**config.mk**
```make
export PLATFORM = ihp-sg13g2
export DESIGN_NAME = fan_health_monitor
export DESIGN_NICKNAME = d
export VERILOG_FILES = /design/src/rtl/fan_health_monitor.sv
export SDC_FILE = /design/constraint.sdc
export NUM_CORES = 1
export LEC_CHECK = 0
export ABC_AREA = 0
export BUFFER_PORTS_ARGS = -buffer_cell sg13g2_buf_4
export CORE_UTILIZATION = 35
export CTS_BUF_LIST = sg13g2_buf_8
export CTS_CLUSTER_SIZE = 8
export DETAILED_ROUTE_END_ITERATION = 8
export PLACE_DENSITY = 0.55
export SLEW_MARGIN = 20
export SYNTH_ARGS = -nofsm -noshare
export SYNTH_HDL_FRONTEND = slang
export SYNTH_SLANG_ARGS = --single-unit
```
**constraint.sdc**
```tcl
create_clock -name CLK -period 3.5 [get_ports CLK]
set_input_delay 0.175 -clock CLK [delete_from_list [all_inputs] [get_ports CLK]]
set_output_delay 0.175 -clock CLK [all_outputs]
set_load 0.02 [all_outputs]
```
**src/rtl/fan_health_monitor.sv**
```systemverilog
// fan_health_monitor: sits behind the fan controller. Smooths both tach
// readbacks with an EMA filter, flags fans running below a tolerance band of
// the commanded RPM, and drives the controller's active-low Alert_Clear with
// a bounded retry policy that latches a hard fault when retries run out.
//
// There is no valid/ready pairing on this block: every input is sampled
// continuously and the only qualifier is the internal sample strobe, which
// fires once every SAMPLE_DIV cycles. fsm_state_dbg exposes the alert FSM
// state (0 IDLE, 1 CLEAR, 2 HOLDOFF, 3 LATCHED).
module fan_health_monitor #(
  parameter int SAMPLE_DIV     = 2000,
  parameter int AVG_SHIFT      = 3,
  parameter int TOL_SHIFT      = 2,
  parameter int SETTLE_SAMPLES = 64,
  parameter int STALL_SAMPLES  = 16,
  parameter int CLEAR_CYCLES   = 50,
  parameter int RECOVER_CYCLES = 33554432,
  parameter int MAX_RETRY      = 3
) (
  input  logic        CLK,
  input  logic        RST,
  input  logic [12:0] Speed_Set,
  input  logic [13:0] FAN0_Speed,
  input  logic [13:0] FAN1_Speed,
  input  logic [3:0]  Alert_Type,
  output logic        Alert_Clear,
  output logic [13:0] FAN0_Avg,
  output logic [13:0] FAN1_Avg,
  output logic [1:0]  Fan_Fault,
  output logic        Alert_Latched,
  output logic [1:0]  Retry_Count,
  output logic [1:0]  fsm_state_dbg
);

  localparam int CNT_W   = (SAMPLE_DIV > 1) ? $clog2(SAMPLE_DIV) : 1;
  localparam int ACC_W   = 14 + AVG_SHIFT;
  localparam int SET_W   = $clog2(SETTLE_SAMPLES + 1);
  localparam int LOW_W   = $clog2(STALL_SAMPLES + 1);
  localparam int TMR_MAX = (RECOVER_CYCLES > CLEAR_CYCLES) ? RECOVER_CYCLES : CLEAR_CYCLES;
  localparam int TMR_W   = $clog2(TMR_MAX + 1);

  localparam logic [CNT_W-1:0] CNT_LAST     = CNT_W'(SAMPLE_DIV - 1);
  localparam logic [SET_W-1:0] SETTLE_INIT  = SET_W'(SETTLE_SAMPLES);
  localparam logic [LOW_W-1:0] LOW_SAT      = LOW_W'(STALL_SAMPLES);
  localparam logic [TMR_W-1:0] CLEAR_LAST   = TMR_W'(CLEAR_CYCLES - 1);
  localparam logic [TMR_W-1:0] RECOVER_LAST = TMR_W'(RECOVER_CYCLES - 1);
  localparam logic [1:0]       RETRY_MAX    = 2'(MAX_RETRY);

  typedef enum logic [1:0] {
    ST_IDLE    = 2'd0,
    ST_CLEAR   = 2'd1,
    ST_HOLDOFF = 2'd2,
    ST_LATCHED = 2'd3
  } state_t;

  // Registered copies of the inputs; everything downstream uses these.
  logic [12:0]           set_q, set_d;
  logic [12:0]           set_prev_q, set_prev_d;
  logic [1:0][13:0]      fan_q, fan_d;
  logic [3:0]            alert_q, alert_d;

  logic [CNT_W-1:0]      cnt_q, cnt_d;
  logic                  strobe;

  logic                  primed_q, primed_d;
  logic [1:0][ACC_W-1:0] acc_q, acc_d;
  logic [1:0][13:0]      avg;

  logic [SET_W-1:0]      settle_q, settle_d;
  logic [1:0][LOW_W-1:0] low_q, low_d;
  logic [12:0]           thr;
  logic                  set_changed;
  logic                  eval_en;

  state_t                state_q, state_d;
  logic [TMR_W-1:0]      tmr_q, tmr_d;
  logic [1:0]            retry_q, retry_d;
  logic                  clr_n_q, clr_n_d;

  assign avg[0]      = acc_q[0][ACC_W-1:AVG_SHIFT];
  assign avg[1]      = acc_q[1][ACC_W-1:AVG_SHIFT];
  assign strobe      = (cnt_q == CNT_LAST);
  assign set_changed = (set_q != set_prev_q);
  // Threshold stays 13 bits; it is zero-extended at the compare.
  assign thr         = set_q - (set_q >> TOL_SHIFT);
  assign eval_en     = strobe && (settle_q == '0) && (set_q != '0);

  // Input capture stage plus the one-deep history used to spot setpoint changes.
  always_comb begin
    set_d      = Speed_Set;
    set_prev_d = set_q;
    fan_d[0]   = FAN0_Speed;
    fan_d[1]   = FAN1_Speed;
    alert_d    = Alert_Type;
  end

  // Sample divider: wraps at SAMPLE_DIV-1, strobe marks the wrap cycle.
  always_comb begin
    cnt_d = cnt_q + CNT_W'(1);
    if (strobe) begin
      cnt_d = '0;
    end
  end

  // EMA filter; the very first strobe preloads so the average never ramps from 0.
  // The update cannot overflow: its true value never exceeds max_input << AVG_SHIFT.
  always_comb begin
    primed_d = primed_q;
    acc_d    = acc_q;
    if (strobe) begin
      primed_d = 1'b1;
      for (int i = 0; i < 2; i++) begin
        if (!primed_q) begin
          acc_d[i] = ACC_W'(fan_q[i]) << AVG_SHIFT;
        end else begin
          acc_d[i] = acc_q[i] + ACC_W'(fan_q[i]) - (acc_q[i] >> AVG_SHIFT);
        end
      end
    end
  end

  // Settle window and per-fan consecutive-low counters (saturating).
  always_comb begin
    settle_d = settle_q;
    low_d    = low_q;
    if (set_changed) begin
      settle_d = SETTLE_INIT;
      low_d    = '0;
    end else begin
      if (strobe && (settle_q != '0)) begin
        settle_d = settle_q - SET_W'(1);
      end
      if (set_q == '0) begin
        low_d = '0;
      end else if (eval_en) begin
        for (int i = 0; i < 2; i++) begin
          if (avg[i] < {1'b0, thr}) begin
            low_d[i] = (low_q[i] == LOW_SAT) ? low_q[i] : (low_q[i] + LOW_W'(1));
          end else begin
            low_d[i] = '0;
          end
        end
      end
    end
  end

  // Alert clear FSM: next state, timer, retry count and registered clear level.
  always_comb begin
    state_d = state_q;
    tmr_d   = tmr_q;
    retry_d = retry_q;
    clr_n_d = clr_n_q;
    case (state_q)
      ST_IDLE: begin
        if (alert_q != '0) begin
          state_d = ST_CLEAR;
          retry_d = retry_q + 2'd1;
          tmr_d   = '0;
          clr_n_d = 1'b0;
        end
      end
      ST_CLEAR: begin
        if (tmr_q == CLEAR_LAST) begin
          state_d = ST_HOLDOFF;
          tmr_d   = '0;
          clr_n_d = 1'b1;
        end else begin
          tmr_d = tmr_q + TMR_W'(1);
        end
      end
      ST_HOLDOFF: begin
        // Alert_Type is only looked at once the recovery window expires.
        if (tmr_q == RECOVER_LAST) begin
          tmr_d = '0;
          if (alert_q == '0) begin
            state_d = ST_IDLE;
            retry_d = '0;
          end else if (retry_q < RETRY_MAX) begin
            state_d = ST_CLEAR;
            retry_d = retry_q + 2'd1;
            clr_n_d = 1'b0;
          end else begin
            state_d = ST_LATCHED;
          end
        end else begin
          tmr_d = tmr_q + TMR_W'(1);
        end
      end
      ST_LATCHED: begin
        clr_n_d = 1'b1;
      end
      default: begin
        state_d = ST_IDLE;
        tmr_d   = '0;
        retry_d = '0;
        clr_n_d = 1'b1;
      end
    endcase
  end

  // All state registers, synchronous active-high reset.
  always_ff @(posedge CLK) begin
    if (RST) begin
      set_q      <= '0;
      set_prev_q <= '0;
      fan_q      <= '0;
      alert_q    <= '0;
      cnt_q      <= '0;
      primed_q   <= 1'b0;
      acc_q      <= '0;
      settle_q   <= SETTLE_INIT;
      low_q      <= '0;
      state_q    <= ST_IDLE;
      tmr_q      <= '0;
      retry_q    <= '0;
      clr_n_q    <= 1'b1;
    end else begin
      set_q      <= set_d;
      set_prev_q <= set_prev_d;
      fan_q      <= fan_d;
      alert_q    <= alert_d;
      cnt_q      <= cnt_d;
      primed_q   <= primed_d;
      acc_q      <= acc_d;
      settle_q   <= settle_d;
      low_q      <= low_d;
      state_q    <= state_d;
      tmr_q      <= tmr_d;
      retry_q    <= retry_d;
      clr_n_q    <= clr_n_d;
    end
  end

  assign FAN0_Avg      = avg[0];
  assign FAN1_Avg      = avg[1];
  assign Fan_Fault[0]  = (low_q[0] == LOW_SAT) && (set_q != '0);
  assign Fan_Fault[1]  = (low_q[1] == LOW_SAT) && (set_q != '0);
  assign Alert_Clear   = clr_n_q;
  assign Alert_Latched = (state_q == ST_LATCHED);
  assign Retry_Count   = retry_q;
  assign fsm_state_dbg = state_q;

endmodule
```
# Yosys cells after proc, flatten, opt, wreduce, memory -nomap -nowiden
# Index checks and enable logic that the tools add are counted.
[totals]
out_inout_bits = 36
ff_bits = 152
input_bits = 47
[op_classes]
eq_ne = 17
order_cmp = 3
n_addsub = 11
mux = 27
n_reduce_logical = 23
[op_table]
columns = ["operator", "count"]
rows = [
  ["$mux 26", 3],
  ["$pmux 26 s3", 1],
  ["$add 17x14->17", 2],
  ["$mux 17", 2],
  ["$sub 17x14->17", 2],
  ["$lt 14x13->1", 2],
  ["$add 26x1->26 const B", 1],
  ["$eq 26x25->1 const B", 1],
  ["$eq 26x6->1 const B", 1],
  ["$mux 5", 4],
  ["$mux 2", 9],
  ["$ne 2x2->1 const B", 7],
  ["$logic_not 13->1", 1],
  ["$ne 13x13->1", 1],
  ["$reduce_bool 13->1", 1],
  ["$sub 13x11->13", 1],
  ["$add 11x1->11 const B", 1],
  ["$eq 11x11->1 const B", 1],
  ["$add 5x1->5 const B", 2],
  ["$eq 5x5->1 const B", 2],
  ["$reduce_and 4->1", 2],
  ["$logic_not 7->1", 1],
  ["$reduce_bool 7->1", 1],
  ["$sub 7x1->7 const B", 1],
  ["other kinds (19)", 31],
]

# Longest topological paths before layout
# Gate-level depths: netlist (run 1).
[logic_depth]
word_depth = 5
ltp_mapped = 20

# Worst setup path after synthesis (run 1)
# Ideal clock, no wire load.
[synth_path]
kind = "register -> register"
from = "reg acc_q (netlist bit FAN0_Avg[1])"
to = "reg acc_q (netlist bit FAN0_Avg[5])"
t_arrival_ns = 2.220
setup_time_ns = 0.138
t_required_ns = 3.362
n_path_buf = 3
setup_slack_ns = 1.141
path_stages_with_launch = 18
cell_sequence = "dfrbpq_1 > buf_8 > xnor2_1 > xnor2_1 > a21o_1 > a221oi_1 > a21oi_2 > a221oi_1 > or3_1 > buf_4 > a22oi_1 > buf_4 > and3_1 > a221oi_1 > nand3_1 > xnor2_1 > nand2_1 > a221oi_1"
[synth_between]
elab_chain_len = 3
[synth_rtl]
columns = ["element", "line_no", "rtl"]
rows = [
  ["from (decl)", "66", "logic [1:0][ACC_W-1:0] acc_q, acc_d;"],
  ["from (signal assigned)", "210", "acc_q <= '0;"],
  ["from (signal assigned)", "224", "acc_q <= acc_d;"],
  ["$add 17x14->17", "116", "acc_d[i] = acc_q[i] + ACC_W'(fan_q[i]) - (acc_q[i] >> AVG_SHIFT);"],
  ["$sub 17x14->17 *", "116", ""],
  ["$mux 17 *", "113", "if (!primed_q) begin"],
]
# Every way passes the cells marked *; elsewhere a longest branch is shown, timed or not.
# A chain may end at the register's enable or synchronous reset.

# Final worst setup path (run 1)
[layout_path]
from = "reg acc_q (netlist bit FAN1_Avg[0])"
to = "reg acc_q (netlist bit FAN1_Avg[12])"
# The elaborated chain is that of the path after synthesis.

==> results.md, run 1 <==
Min path:
- The worst hold path belongs to the class in2reg.
- The cell depth of the worst hold path is 2.
- The worst-case hold path end point is set_prev_q[8]$_SDFF_PP0_.
- The origin of the worst min-delay path is RST.

Critical path:
- The capture point of the worst reg-to-reg path is FAN1_Avg[12]$_SDFFE_PP0P_.
- The signal on the critical path passes through buf_1, inv_1, nor2_1, a221oi_1, a21o_1, nand4_1, a221oi_1, o21ai_1, a22oi_1, nor4_2, nor3_1, nor3_1, nor4_1, or4_1, nand3_1.
- The worst register-to-register path has a setup slack of 0.62 ns.
- The type of the worst setup path is reg2reg.
- The type of element capturing the critical path is a flip-flop.
- STA classifies the critical path startpoint as a flip-flop.
- The worst register-to-register path begins at FAN1_Avg[0]$_SDFFE_PP0P_.
- The largest fanout of any net on the critical path is 8.
- The data required time at the worst endpoint is 3.69 ns.
- For this run, the slowest stage of the critical path takes 0.31 ns.
- The library cell contributing the largest single delay on the critical path is a221oi_1.
- The arrival time of data at the critical path endpoint is 3.07 ns.
- Broken down by cell family, the worst path's largest delay share belongs to compound AO/OA/AOI/OAI gates.
- Measured in cells, the most critical reg-to-reg path has a length of 15.
- The number of buffers and inverters on the critical path is 2.

Timing:
- Timing would allow up to 347.2 MHz.
- The count of pins over their slew limit is 0.
- The final worst clock skew is 0.01051 ns.
- For the pin with the worst max-slew slack, the measured transition is 0.5258 ns.
- The final worst hold slack is 0.03780 ns.
- The hold violation count in the final report is 0.
- After layout, the worst path uses 82.30% of the clock period.
- The post-route minimum period is 2.880 ns.
- The setup violation total in the final timing report is 0.
- The number of max-fanout violations in the final report is 1.
- The setup TNS is 0 ns.
- In this run the tightest slew margin relative to its limit is 79.03%.
- Setup repair after global routing left no endpoint under its margin.

Place:
- The placement-stage cell area is 22860 um^2.
- The post-DP HPWL is 33.63 mm.
- Including well taps, the total number of placed cells is 1759.
- At the end of routability-driven placement, the weighted congestion stood at 0.4917.
- During placement, the flow inserted port buffers numbering 82.

Cells and area:
- Compared with the post-synthesis result, the final layout area differs by 17.03%.
- Once layout is complete, the cells apart from fillers number 1860.
- The leading cell type in the layout, fill and taps excluded is nor2_1.
- The area of the multi-input gates is 12080 um^2.
- Of the cells placed in the final design, the portion with a size suffix greater than 1 is 7.903%.
- The area taken by flip-flops and latches is 7446 um^2.
- The number of nets in the finished design is 1901.
- The repair_antennas step left the layout with diodes totalling 0.
- Once layout is done, the placed cells without fillers occupy 24780 um^2.
- After filler insertion, the fill cell instance count of the layout stands at 3775.
- The share of the core filled with cells is 41.76%.
- The top cell types in the final layout, fill and taps aside, are 175 x nor2_1, 152 x dfrbpq_1, 152 x tiehi.

Power and ir drop:
- The ratio of total power to cell area is 189.6 nW/um^2.
- The reported leakage power is 2267 nW.
- The peak supply drop is 2704 uV.

Die:
- The core area is 59340 um^2.
- The tap cell count is 0.
- For this design the top-level I/O count stands at 83.
- The die is 281.0 um wide.
- The area of the die is 78930 um^2.
- The initial utilization of the core area, before any placement, comes to 35.68%.
- Row generation in the floorplan step produced 64 rows.
- From bottom edge to top edge, the die measures 281.0 um.

Clock network:
- The number of sinks driven by the clock tree is 152.
- Gates resized during post-CTS repair numbered 0.
- The H-tree level count is 5.
- The CTS clock-pin slew for the worst setup and hold paths is 0.03 ns.
- Buffers inserted during clock tree synthesis total 49.
- The number of hold buffers added after CTS was 44.
- The TritonCTS clock tree is built.
- The longest clock path from root to sink contains 3 buffers.
- For the worst-skew pair, the clock arrives at the later sink with an insertion delay of 0.32 ns.
- The buffer cell driving the clock tree root is buf_8.
- The number of setup buffers added after CTS is 0.

GRT:
- The wire length of the first global-routing pass is 69.31 mm.
- Global routing used 7.240% of the available tracks.
- The total overflow reported by the global router is 0.
- The number of antenna violations at the first check in global routing is 0.
- The via count of the first global-routing pass is 10.85k.
- Entering global routing, the biggest net connects 17 pins.

Drt:
- The uppermost layer routed is Metal5.
- After detailed routing, the number of remaining DRC violations is 0.
- The length of routed Metal4 wiring is 1.194 mm.
- After the first detailed-routing iteration, the DRC count stood at 644.
- Dividing the detail-routed wire length by the instance count gives 23.40 um.
- The wire length on Metal2 is 24.07 mm.
- Summed over all layers, the routed wires come to 43.52 mm.
- The length of the first detailed-routing pass in iterations is 5.
- Once detail routing completed, the nets flagged for antenna violations numbered 0.
- The mean number of vias per cell is 5.956.
- Summing over every cut layer, the via total after detailed routing is 11.08k.
- Wire segments on Metal3 add up to 18.24 mm in the final route.

Synthesis:
- For this run, the number of Yosys warnings is 1.
- The number of synthesized register bits is 152.
- The part of the Yosys area used for sequential elements is 35.17%.
- The netlist area before placement is 21170 um^2.
- The count of different cell masters after synthesis is 37.
- The most used flip-flop cell after synthesis is dfrbpq_1.
- The per-instance average area after synthesis is 13.27 um^2.
- Synthesis handed over a netlist of 1595 instances.

Status:
- The final reports fail on max-fanout violations.
- The run finished, with violations left.

Run:
- The number of maximum-capacitance constraint violations is 0.
## registers in the layout (all words and copies together) (netlist names)
| signal | flops |
|---|---|
| Alert_Clear | 1 |
| FAN0_Avg | 14 |
| FAN1_Avg | 14 |
| Retry_Count | 2 |
| acc_q | 6 |
| alert_q | 4 |
| cnt_q | 11 |
| fan_q | 28 |
| fsm_state_dbg | 2 |
| low_q | 10 |
| primed_q | 1 |
| set_prev_d | 13 |
| set_prev_q | 13 |
| settle_q | 7 |
| tmr_q | 26 |
## where the power goes
group          internal (mW)  switching [mW]
Sequential              2.41          0.0420
Combinational          0.272           0.365
Clock                   1.03           0.571
Total                   3.72           0.978
## per-layer routing
| metal | global-route usage (%) | vias to the layer above |
|---|---|---|
| Metal5 | 0 | - |
| Metal4 | 0 | 2 |
| Metal3 | 11.04 | 216 |
| Metal2 | 18.71 | 4971 |
| Metal1 | - | 5889 |
## stage by stage
step | worst slack, ns | total power, mW
after global placement | 0.8076 | 3.071
final | 0.6195 | 4.697
after floorplan | 1.141 | 2.919
after detailed placement | 0.6356 | 3.076
after global routing | 0.3320 | 4.902
after CTS | 0.6292 | 4.732
## area by class of cell
type,count,share of cell area (%)
timing repair buffer,226,10.64
clock inverter,8,0.1757
sequential,152,30.05
inverter,58,1.274
clock buffer,49,4.665
tie,152,4.452
multi-input combinational,1215,48.74
## cell usage after synthesis, drive strengths merged (45+ instances only)
cell type  count  share of area [%]
a21oi        123                5.4
a22oi         55                2.8
and2          45                1.9
buf          169                6.3
dfrbpq       152                 35
inv           58                1.5
nand2        116                4.0
nand3         54                2.3
nor2         176                6.1
nor2b         93                4.0
nor3          62                2.7
o21ai        136                5.8
xnor2        102                7.0
## cell families after synthesis
kind of cell	after synthesis	share of synthesized area [%]
buffers and inverters	227	7.756
other	1	0.03428
and+or+nand+nor	701	29.24
AOI/OAI and AO/OA	370	17.58
muxes	20	1.714
DFF	152	35.17
xor gates and xnor gates	124	8.502
## worst max path at each step
| stage | from | cells after the start | slack, ns | end |
|---|---|---|---|---|
| floorplan | FAN0_Avg[1]$_SDFFE_PP0P_ | 17 | 1.14 | FAN0_Avg[5]$_SDFFE_PP0P_ |
| global placement | FAN1_Avg[1]$_SDFFE_PP0P_ | 15 | 0.81 | FAN1_Avg[12]$_SDFFE_PP0P_ |
| detailed placement | FAN1_Avg[1]$_SDFFE_PP0P_ | 15 | 0.64 | FAN1_Avg[12]$_SDFFE_PP0P_ |
| CTS | FAN1_Avg[1]$_SDFFE_PP0P_ | 15 | 0.63 | FAN1_Avg[12]$_SDFFE_PP0P_ |
| global route | FAN1_Avg[1]$_SDFFE_PP0P_ | 15 | 0.33 | FAN1_Avg[12]$_SDFFE_PP0P_ |
| finish | FAN1_Avg[0]$_SDFFE_PP0P_ | 15 | 0.62 | FAN1_Avg[12]$_SDFFE_PP0P_ |
(Power assumes the default switching activity.)
==> inputs of run 2 (changes only) <==
==> constraint.sdc (replaced) <==
create_clock -name CLK -period 2.7 [get_ports CLK]
set_input_delay 0.135 -clock CLK [delete_from_list [all_inputs] [get_ports CLK]]
set_output_delay 0.135 -clock CLK [all_outputs]
set_load 0.02 [all_outputs]
==> run 2 against run 1 <==
Compared with the run above:
- the flow still finishes with violations (max-fanout violations)
- maximum frequency grew 13%
- design area up 2.0%
- sequential share of layout area is 0.57 points lower
- highest routed layer unchanged
- setup slack got worse by 0.47 ns
- critical endpoint is now FAN1_Avg[10]$_SDFFE_PP0P_
- global-route usage increased by 0.087 points
==> results.md, run 2 (synthesis gave the netlist of run 1 again) <==
Die:
- The core area came to 59340 um^2 (unchanged).
- The count of boundary I/O pins is 83 (unchanged).
- The floorplan row count came to 64 (unchanged).
- The initial core utilization is 35.68% (unchanged).
- The overall die width came to 281.0 um (unchanged).
- The area of the die came to 78930 um^2 (unchanged).
- The tap cell count is 0 (unchanged).
- The vertical extent of the die is 281.0 um (unchanged).

Timing:
- The final worst hold slack was 0.1880 ns (+0.1502 ns).
- The setup TNS is 0 ns (unchanged).
- The final worst clock skew came to 0.006975 ns (-0.003532 ns).
- The slew of the pin with the lowest slew margin is 0.3447 ns (-0.1811 ns).
- The share of the cycle needed by the critical path after routing was 94.34% (+12 points).
- The hold violation count in the final report is 0 (unchanged).
- The headroom to the max-slew limit came to 86.25% (+7.2 points).
- The setup violation total in the final timing report is 0 (unchanged).
- The count of pins over their slew limit is 0 (unchanged).
- The number of max-fanout violations in the final report is 1 (unchanged).
- The post-route minimum period is 2.547 ns (-0.3333 ns).
- The fmax is 392.6 MHz (+13%).

Min path:
- The min-delay analysis places its worst path in the category in2reg.

Power and ir drop:
- The switching power as a share of total power was 21.00% (+0.18 points).
- The power share of the clock group came to 34.1% (about the same).
- The portion of total power attributed to sequential cells is 51.8% (-0.5 points).
- The combinational group share of total power is 14.1% (+0.5 points).
- The net switching power figure is 1.288 mW (+32%).
- The total internal power was 4.843 mW (+30%).
- The ratio of total power to cell area was 242.8 nW/um^2 (+28%).
- The peak supply drop came to 3832 uV (+42%).
- The reported leakage power is 2234 nW (-1.4%).

Cells and area:
- The number of antenna cells inserted came to 0 (unchanged).
- The number of nets in the finished design is 1951 (+2.6%).
- The number of fillers in the final layout was 3796 (+0.56%).
- The design area was 25260 um^2 (+2.0%).
- The share of the core filled with cells was 42.57% (+0.82 points).
- The area taken by flip-flops and latches is 7448 um^2 (about the same).
- The top register by number of flip-flops is fan_q.
- The area of the multi-input gates is 12100 um^2 (+0.21%).
- Leaving out fill and tap cells, the most frequent cells in the layout are 175 x nor2_1, 152 x tiehi, 151 x dfrbpq_1.
- The number of flip-flops under the largest register name is 28 (unchanged).
- The largest registers in the layout are fan_q: 28 flops, tmr_q: 26 flops.
- The area added between synthesis and finish is 19.32%.
- The share of post-route cells with drive strength above 1 is 8.586% (+0.68 points).
- Leaving out fill and tap cells, the most frequent cell in the layout is nor2_1.

Critical path:
- The largest fanout of any net on the critical path came to 5 (-3).
- The type of the worst setup path is reg2reg.
- The startpoint kind of the worst setup timing path is a flip-flop.
- The type of element capturing the critical path is a flip-flop.
- The arrival time of data at the critical path endpoint was 2.74 ns (-0.33 ns).
- The data required time at the worst endpoint is 2.90 ns (-0.79 ns).

Run:
- The number of maximum-capacitance constraint violations was 0 (unchanged).

GRT:
- The total overflow reported by the global router is 0 (unchanged).
- The via count of the first global-routing pass is 10.90k (+0.45%).
- The maximum number of pins on one net before global-route repair came to 17 (unchanged).
- The wire length of the first global-routing pass came to 70.29 mm (+1.4%).
- The total routing usage reported by global routing is 7.327% (+0.087 points).
- The number of antenna violations at the first check in global routing is 0 (unchanged).

Drt:
- The via count of the routed design came to 11.18k (+0.90%).
- The wire length per cell after detailed routing came to 23.29 um (-0.47%).
- The length of the first detailed-routing pass in iterations is 5 (unchanged).
- The number of antenna-violating nets in the routed design came to 0 (unchanged).
- The DRC marker count from the first detailed-route iteration was 593 (-7.9%).
- The remaining design rule violation count was 0 (unchanged).
- The wire length after detailed routing is 44.48 mm (+2.2%).
- The mean number of vias per cell was 5.852 (-1.7%).

Place:
- The post-DP HPWL is 34.11 mm (+1.4%).
- The global placer's final weighted congestion is 0.4811 (-2.2%).
- The placement-stage cell area is 23010 um^2 (+0.66%).
- The number of buffer cells added on primary ports is 82 (unchanged).

Clock network:
- The TritonCTS clock tree is built.
- The number of sinks driven by the clock tree is 152 (unchanged).
- The clock insertion delay at the later pin of the skew report came to 0.32 ns (about the same).
- The buffer cell driving the clock tree root is buf_8.
- The H-tree level count came to 5 (unchanged).
- The total CTS buffers is 49 (unchanged).
- The number of buffers on the longest clock path is 3 (unchanged).
- The CTS clock-pin slew for the worst setup and hold paths is 0.03 ns (about the same).

Status:
- The final reports fail on max-fanout violations.
- The run finished, with violations left.
==> run 2: cell count changes in the layout (fill, tap and decap cells not counted), moves of 2 or more <==
| cell | change |
|---|---|
| buf_1 | +32 |
| buf_2 | +10 |
| dlygate4sd3_1 | +5 |
| buf_4 | +2 |
| nor3_1 | -2 |
| nor3_2 | +2 |
==> run 2: final timing paths <==
check,startpoint,to,slack [ns],cells after the start
min reg2reg,set_prev_d[10]$_SDFF_PP0_,set_prev_q[10]$_SDFF_PP0_,0.27,1
max reg2reg,fan_q[15]$_SDFF_PP0_,FAN1_Avg[10]$_SDFFE_PP0P_,0.15,17
min,RST,fan_q[18]$_SDFF_PP0_,0.19,3
max,fan_q[15]$_SDFF_PP0_,FAN1_Avg[10]$_SDFFE_PP0P_,0.15,17
==> run 2: repair_timing <==
action	CTS	global route
setup buffers	0	25
resized for setup	0	5
endpoints found under the setup margin	0	20
hold buffers	49	0
hold endpoints to repair	45	0
==> run 2: power by group through the flow <==
stage                     Combinational, mW  Sequential (mW)  Clock, mW
after floorplan                       0.600             3.18          0
after global placement                0.782             3.20          0
after CTS                             0.841             3.18       2.14
after detailed placement              0.791             3.21          0
after global routing                  0.967             3.19       2.24
final                                 0.863             3.18       2.09
==> run 2: layer usage <==
metal / vias to the layer above / GRT usage [%] / wire length (um)
Metal4: 4 / 0.04864 / 1135
Metal5: - / 0 / 40
Metal3: 214 / 11.26 / 18570
Metal2: 4975 / 18.77 / 24740
Metal1: 5985 / - / -
==> run 2: final cells by class <==
cell class,count,area share [%]
repair buffers,276,12.25
clock buffers,49,4.575
inverters,58,1.250
tie cells,152,4.367
multi-input cells,1215,47.91
clock inverters,8,0.1724
flip-flops and latches,152,29.48
==> run 2: stage by stage <==
step	worst slack, ns	total power, mW	cells
finish	0.1528	6.133	1910
detailed placement	0.01787	3.997	1779
global placement	0.1238	3.987	1779
floorplan	0.3412	3.784	1746
CTS	0.01587	6.164	1885
global route	-0.02492	6.398	1910
==> run 2: critical path, stage by stage, from the launching register on <==
cell and delay, ns:
dfrbpq_1 0.20, nand2b_2 0.15, a21o_1 0.12, a221oi_1 0.23, a21oi_1 0.13, o21ai_1 0.17
a221oi_1 0.12, buf_2 0.12, o21ai_1 0.12, a22oi_1 0.10, buf_2 0.13, buf_1 0.08
nor4_2 0.23, o21ai_1 0.14, and4_1 0.12, a221oi_1 0.10, mux2_1 0.13, nor2_1 0.03
==> inputs of run 3 (changes only) <==
--- a/config.mk
+++ b/config.mk
@@ -11,7 +11,7 @@
 export CTS_BUF_LIST = sg13g2_buf_8
 export CTS_CLUSTER_SIZE = 8
 export DETAILED_ROUTE_END_ITERATION = 8
-export PLACE_DENSITY = 0.55
+export PLACE_DENSITY_LB_ADDON = 0.2
 export SLEW_MARGIN = 20
 export SYNTH_ARGS = -nofsm -noshare
 export SYNTH_HDL_FRONTEND = slang
==> run 3 against run 2 <==
Compared with the run above:
- the run still ends with max-fanout violations unresolved
- register-to-register slack got worse by 0.02 ns
- design area barely moved
- non-clock buffer count rose by 1
==> results.md, run 3 (synthesis gave the netlist of run 1 again) <==
Status:
- The run finished, with violations left.
- The checks that failed: max-fanout violations.

GRT:
- The via count of the first global-routing pass is 10.94k (+0.38%).
- The maximum number of pins on one net before global-route repair came to 17 (unchanged).
- The total overflow reported by the global router is 0 (unchanged).
- The number of antenna violations at the first check in global routing came to 0 (unchanged).
- The wire length of the first global-routing pass is 70.03 mm (-0.37%).
- The total routing usage reported by global routing is 7.293% (-0.035 points).

Critical path:
- The worst reg2reg path startpoint is FAN1_Avg[1]$_SDFFE_PP0P_.
- The largest fanout of any net on the critical path is 6 (+1).
- The data required time at the worst endpoint came to 2.89 ns (about the same).
- The buffering stage count on the worst path with inverters included came to 2 (-1).
- The largest individual stage delay along the critical path comes from the cell dfrbpq_1.
- In this design, the largest share of critical-path delay is due to compound AO/OA/AOI/OAI gates.
- The worst-case register-to-register setup slack is 0.14 ns (-0.02 ns).
- STA classifies the critical path endpoint as a flip-flop.
- The arrival time of data at the critical path endpoint was 2.76 ns (+0.02 ns).
- Traced cell by cell, the critical path runs through nand2b_2, a21o_1, a221oi_1, buf_2, a21oi_1, o21ai_1, a221oi_1, o21ai_1, a22oi_1, buf_1, nor4_1, nor3_2, nor3_1, nor4_2, or4_1, nand3_1.
- The maximum cell stage delay along the critical path is 0.26 ns (+0.03 ns).
- The type of the worst setup path is reg2reg.
- The startpoint kind of the worst setup timing path is a flip-flop.
- The logic depth of the worst register-to-register path is 16 (-1).
- The capture point of the worst reg-to-reg path is FAN1_Avg[12]$_SDFFE_PP0P_.

Clock network:
- The number of buffers on the longest clock path was 3 (unchanged).
- The TritonCTS clock tree is built.
- The H-tree level count is 5 (unchanged).
- The number of sinks driven by the clock tree is 152 (unchanged).
- The CTS clock-pin slew for the worst setup and hold paths is 0.03 ns (about the same).
- The clock insertion delay at the later pin of the skew report came to 0.32 ns (about the same).
- The total CTS buffers came to 49 (unchanged).
- The buffer cell driving the clock tree root is buf_8.

Timing:
- The hold violation count in the final report is 0 (unchanged).
- The post-route minimum period came to 2.562 ns (+0.01501 ns).
- The fmax is 390.3 MHz (-0.59%).
- The number of max-fanout violations in the final report is 1 (unchanged).
- The final worst clock skew is 0.007192 ns (+0.0002170 ns).
- The final worst hold slack is 0.1377 ns (-0.05035 ns).
- The count of pins over their slew limit is 0 (unchanged).
- The share of the cycle needed by the critical path after routing is 94.90% (+0.56 points).
- The setup violation total in the final timing report came to 0 (unchanged).
- The headroom to the max-slew limit came to 83.57% (-2.7 points).
- The slew of the pin with the lowest slew margin was 0.4119 ns (+0.06716 ns).

Cells and area:
- The share of post-route cells with drive strength above 1 was 8.634% (+0.048 points).
- fan_q holds more flip-flops than any other register.
- In the final layout, the registers with the most flip-flops are fan_q: 28 flops, tmr_q: 26 flops.
- The library cell used most frequently in the layout, excluding fill and tap cells, is nor2_1.
- The library cells used most frequently in the layout, excluding fill and tap cells, are 174 x nor2_1, 152 x tiehi, 151 x dfrbpq_1.
- The number of flip-flops under the largest register name came to 28 (unchanged).
- The number of fillers in the final layout is 3739 (-1.5%).
- The number of antenna cells inserted is 0 (unchanged).
- The number of nets in the finished design is 1952 (+0.051%).
- The area added between synthesis and finish was 19.20% (about the same).
- The design area was 25240 um^2 (about the same).

Die:
- The overall die width is 281.0 um (unchanged).
- The initial core utilization was 35.68% (unchanged).
- The count of boundary I/O pins came to 83 (unchanged).
- The vertical extent of the die is 281.0 um (unchanged).
- The floorplan row count is 64 (unchanged).
- The area of the die was 78930 um^2 (unchanged).
- The tap cell count is 0 (unchanged).
- The core area is 59340 um^2 (unchanged).

Drt:
- The number of antenna-violating nets in the routed design is 0 (unchanged).
- The via count of the routed design was 11.21k (+0.30%).
- The remaining design rule violation count is 0 (unchanged).
- The DRC marker count from the first detailed-route iteration came to 674 (+14%).
- The length of the first detailed-routing pass in iterations was 5 (unchanged).
- The mean number of vias per cell is 5.867 (+0.24%).
- The wire length after detailed routing is 44.17 mm (-0.70%).
- The wire length per cell after detailed routing is 23.11 um (-0.75%).

Place:
- The post-DP HPWL is 34.04 mm (-0.20%).
- The number of buffer cells added on primary ports is 82 (unchanged).
- The global placer's final weighted congestion is 0.4877 (+1.4%).
- The placement-stage cell area is 23010 um^2 (about the same).

Min path:
- The origin of the worst min-delay path is RST.
- For hold timing, the worst endpoint is fan_q[22]$_SDFF_PP0_.
- The cell depth of the worst hold path is 3 (unchanged).
- The kind of path behind the tightest hold check is in2reg.

Power and ir drop:
- The peak supply drop was 3365 uV (-12%).
- The ratio of total power to cell area was 242.7 nW/um^2 (about the same).
- The reported leakage power is 2246 nW (+0.54%).
- The final total power came to 6.125 mW (-0.14%).

Run:
- The number of maximum-capacitance constraint violations was 0 (unchanged).
-- run 3: cell count changes in the layout (fill, tap and decap cells not counted), moves of 2 or more --
| cell | previous run | this run |
|---|---|---|
| buf_1 | 131 | 138 |
| dlygate4sd3_1 | 49 | 45 |
| buf_2 | 11 | 8 |
| buf_4 | 84 | 86 |
-- run 3: worst min-delay path, stage by stage --
cell and delay (ns):
buf_4 0.08, buf_1 0.15, nor2b_1 0.05
-- run 3: layout make-up --
class / count / area (um^2) / share of cell area (%)
inverter: 58 / 315.7 / 1.251
multi-input combinational: 1215 / 12110 / 48.00
clock inverter: 8 / 43.55 / 0.1725
sequential: 152 / 7448 / 29.51
timing repair buffer: 277 / 3057 / 12.11
clock buffer: 49 / 1156 / 4.579
tie: 152 / 1103 / 4.371
-- run 3: routing by layer --
layer,track usage [%],wire [um],vias up
Metal5,0,0,-
Metal4,0.08106,1355,0
Metal3,11.00,18320,225
Metal2,18.92,24490,4989
Metal1,-,-,5997
-- run 3: worst max-delay path by stage --
stage / endpoint / cells past startpoint / startpoint / slack [ns]
after floorplan: FAN0_Avg[5]$_SDFFE_PP0P_ / 17 / FAN0_Avg[1]$_SDFFE_PP0P_ / 0.34
after global placement: FAN1_Avg[12]$_SDFFE_PP0P_ / 14 / fan_q[15]$_SDFF_PP0_ / 0.10
after global routing: FAN0_Avg[2]$_SDFFE_PP0P_ / 22 / FAN0_Avg[1]$_SDFFE_PP0P_ / -0.08
final: FAN1_Avg[12]$_SDFFE_PP0P_ / 16 / FAN1_Avg[1]$_SDFFE_PP0P_ / 0.14
after CTS: FAN1_Avg[10]$_SDFFE_PP0P_ / 15 / FAN1_Avg[1]$_SDFFE_PP0P_ / 0.03
after detailed placement: FAN1_Avg[12]$_SDFFE_PP0P_ / 14 / fan_q[15]$_SDFF_PP0_ / -0.02
-- run 3: where the power goes --
group          internal, mW  switching (mW)
combinational         0.376           0.485
clock                  1.34           0.745
sequential             3.13          0.0503
-- run 3: per-stage QoR --
stage,cells,util (%),setup TNS (ns),setup WS (ns)
after detailed placement,1780,38.78,-0.02373,-0.02373
after global routing,1911,42.53,-0.2016,-0.07574
after floorplan,1746,-,0,0.3412
final,1911,42.53,0,0.1378
after global placement,1780,38.78,0,0.1005
after CTS,1883,42.06,0,0.03013
-- run 3: what timing repair did --
action / CTS / global route
setup buffers: 1 / 28
cloned: 0 / 0
hold endpoints to repair: 45 / 0
resized for setup: 0 / 9
setup endpoints to repair: 2 / 19
pin swaps: 1 / 19
hold buffers: 45 / 0
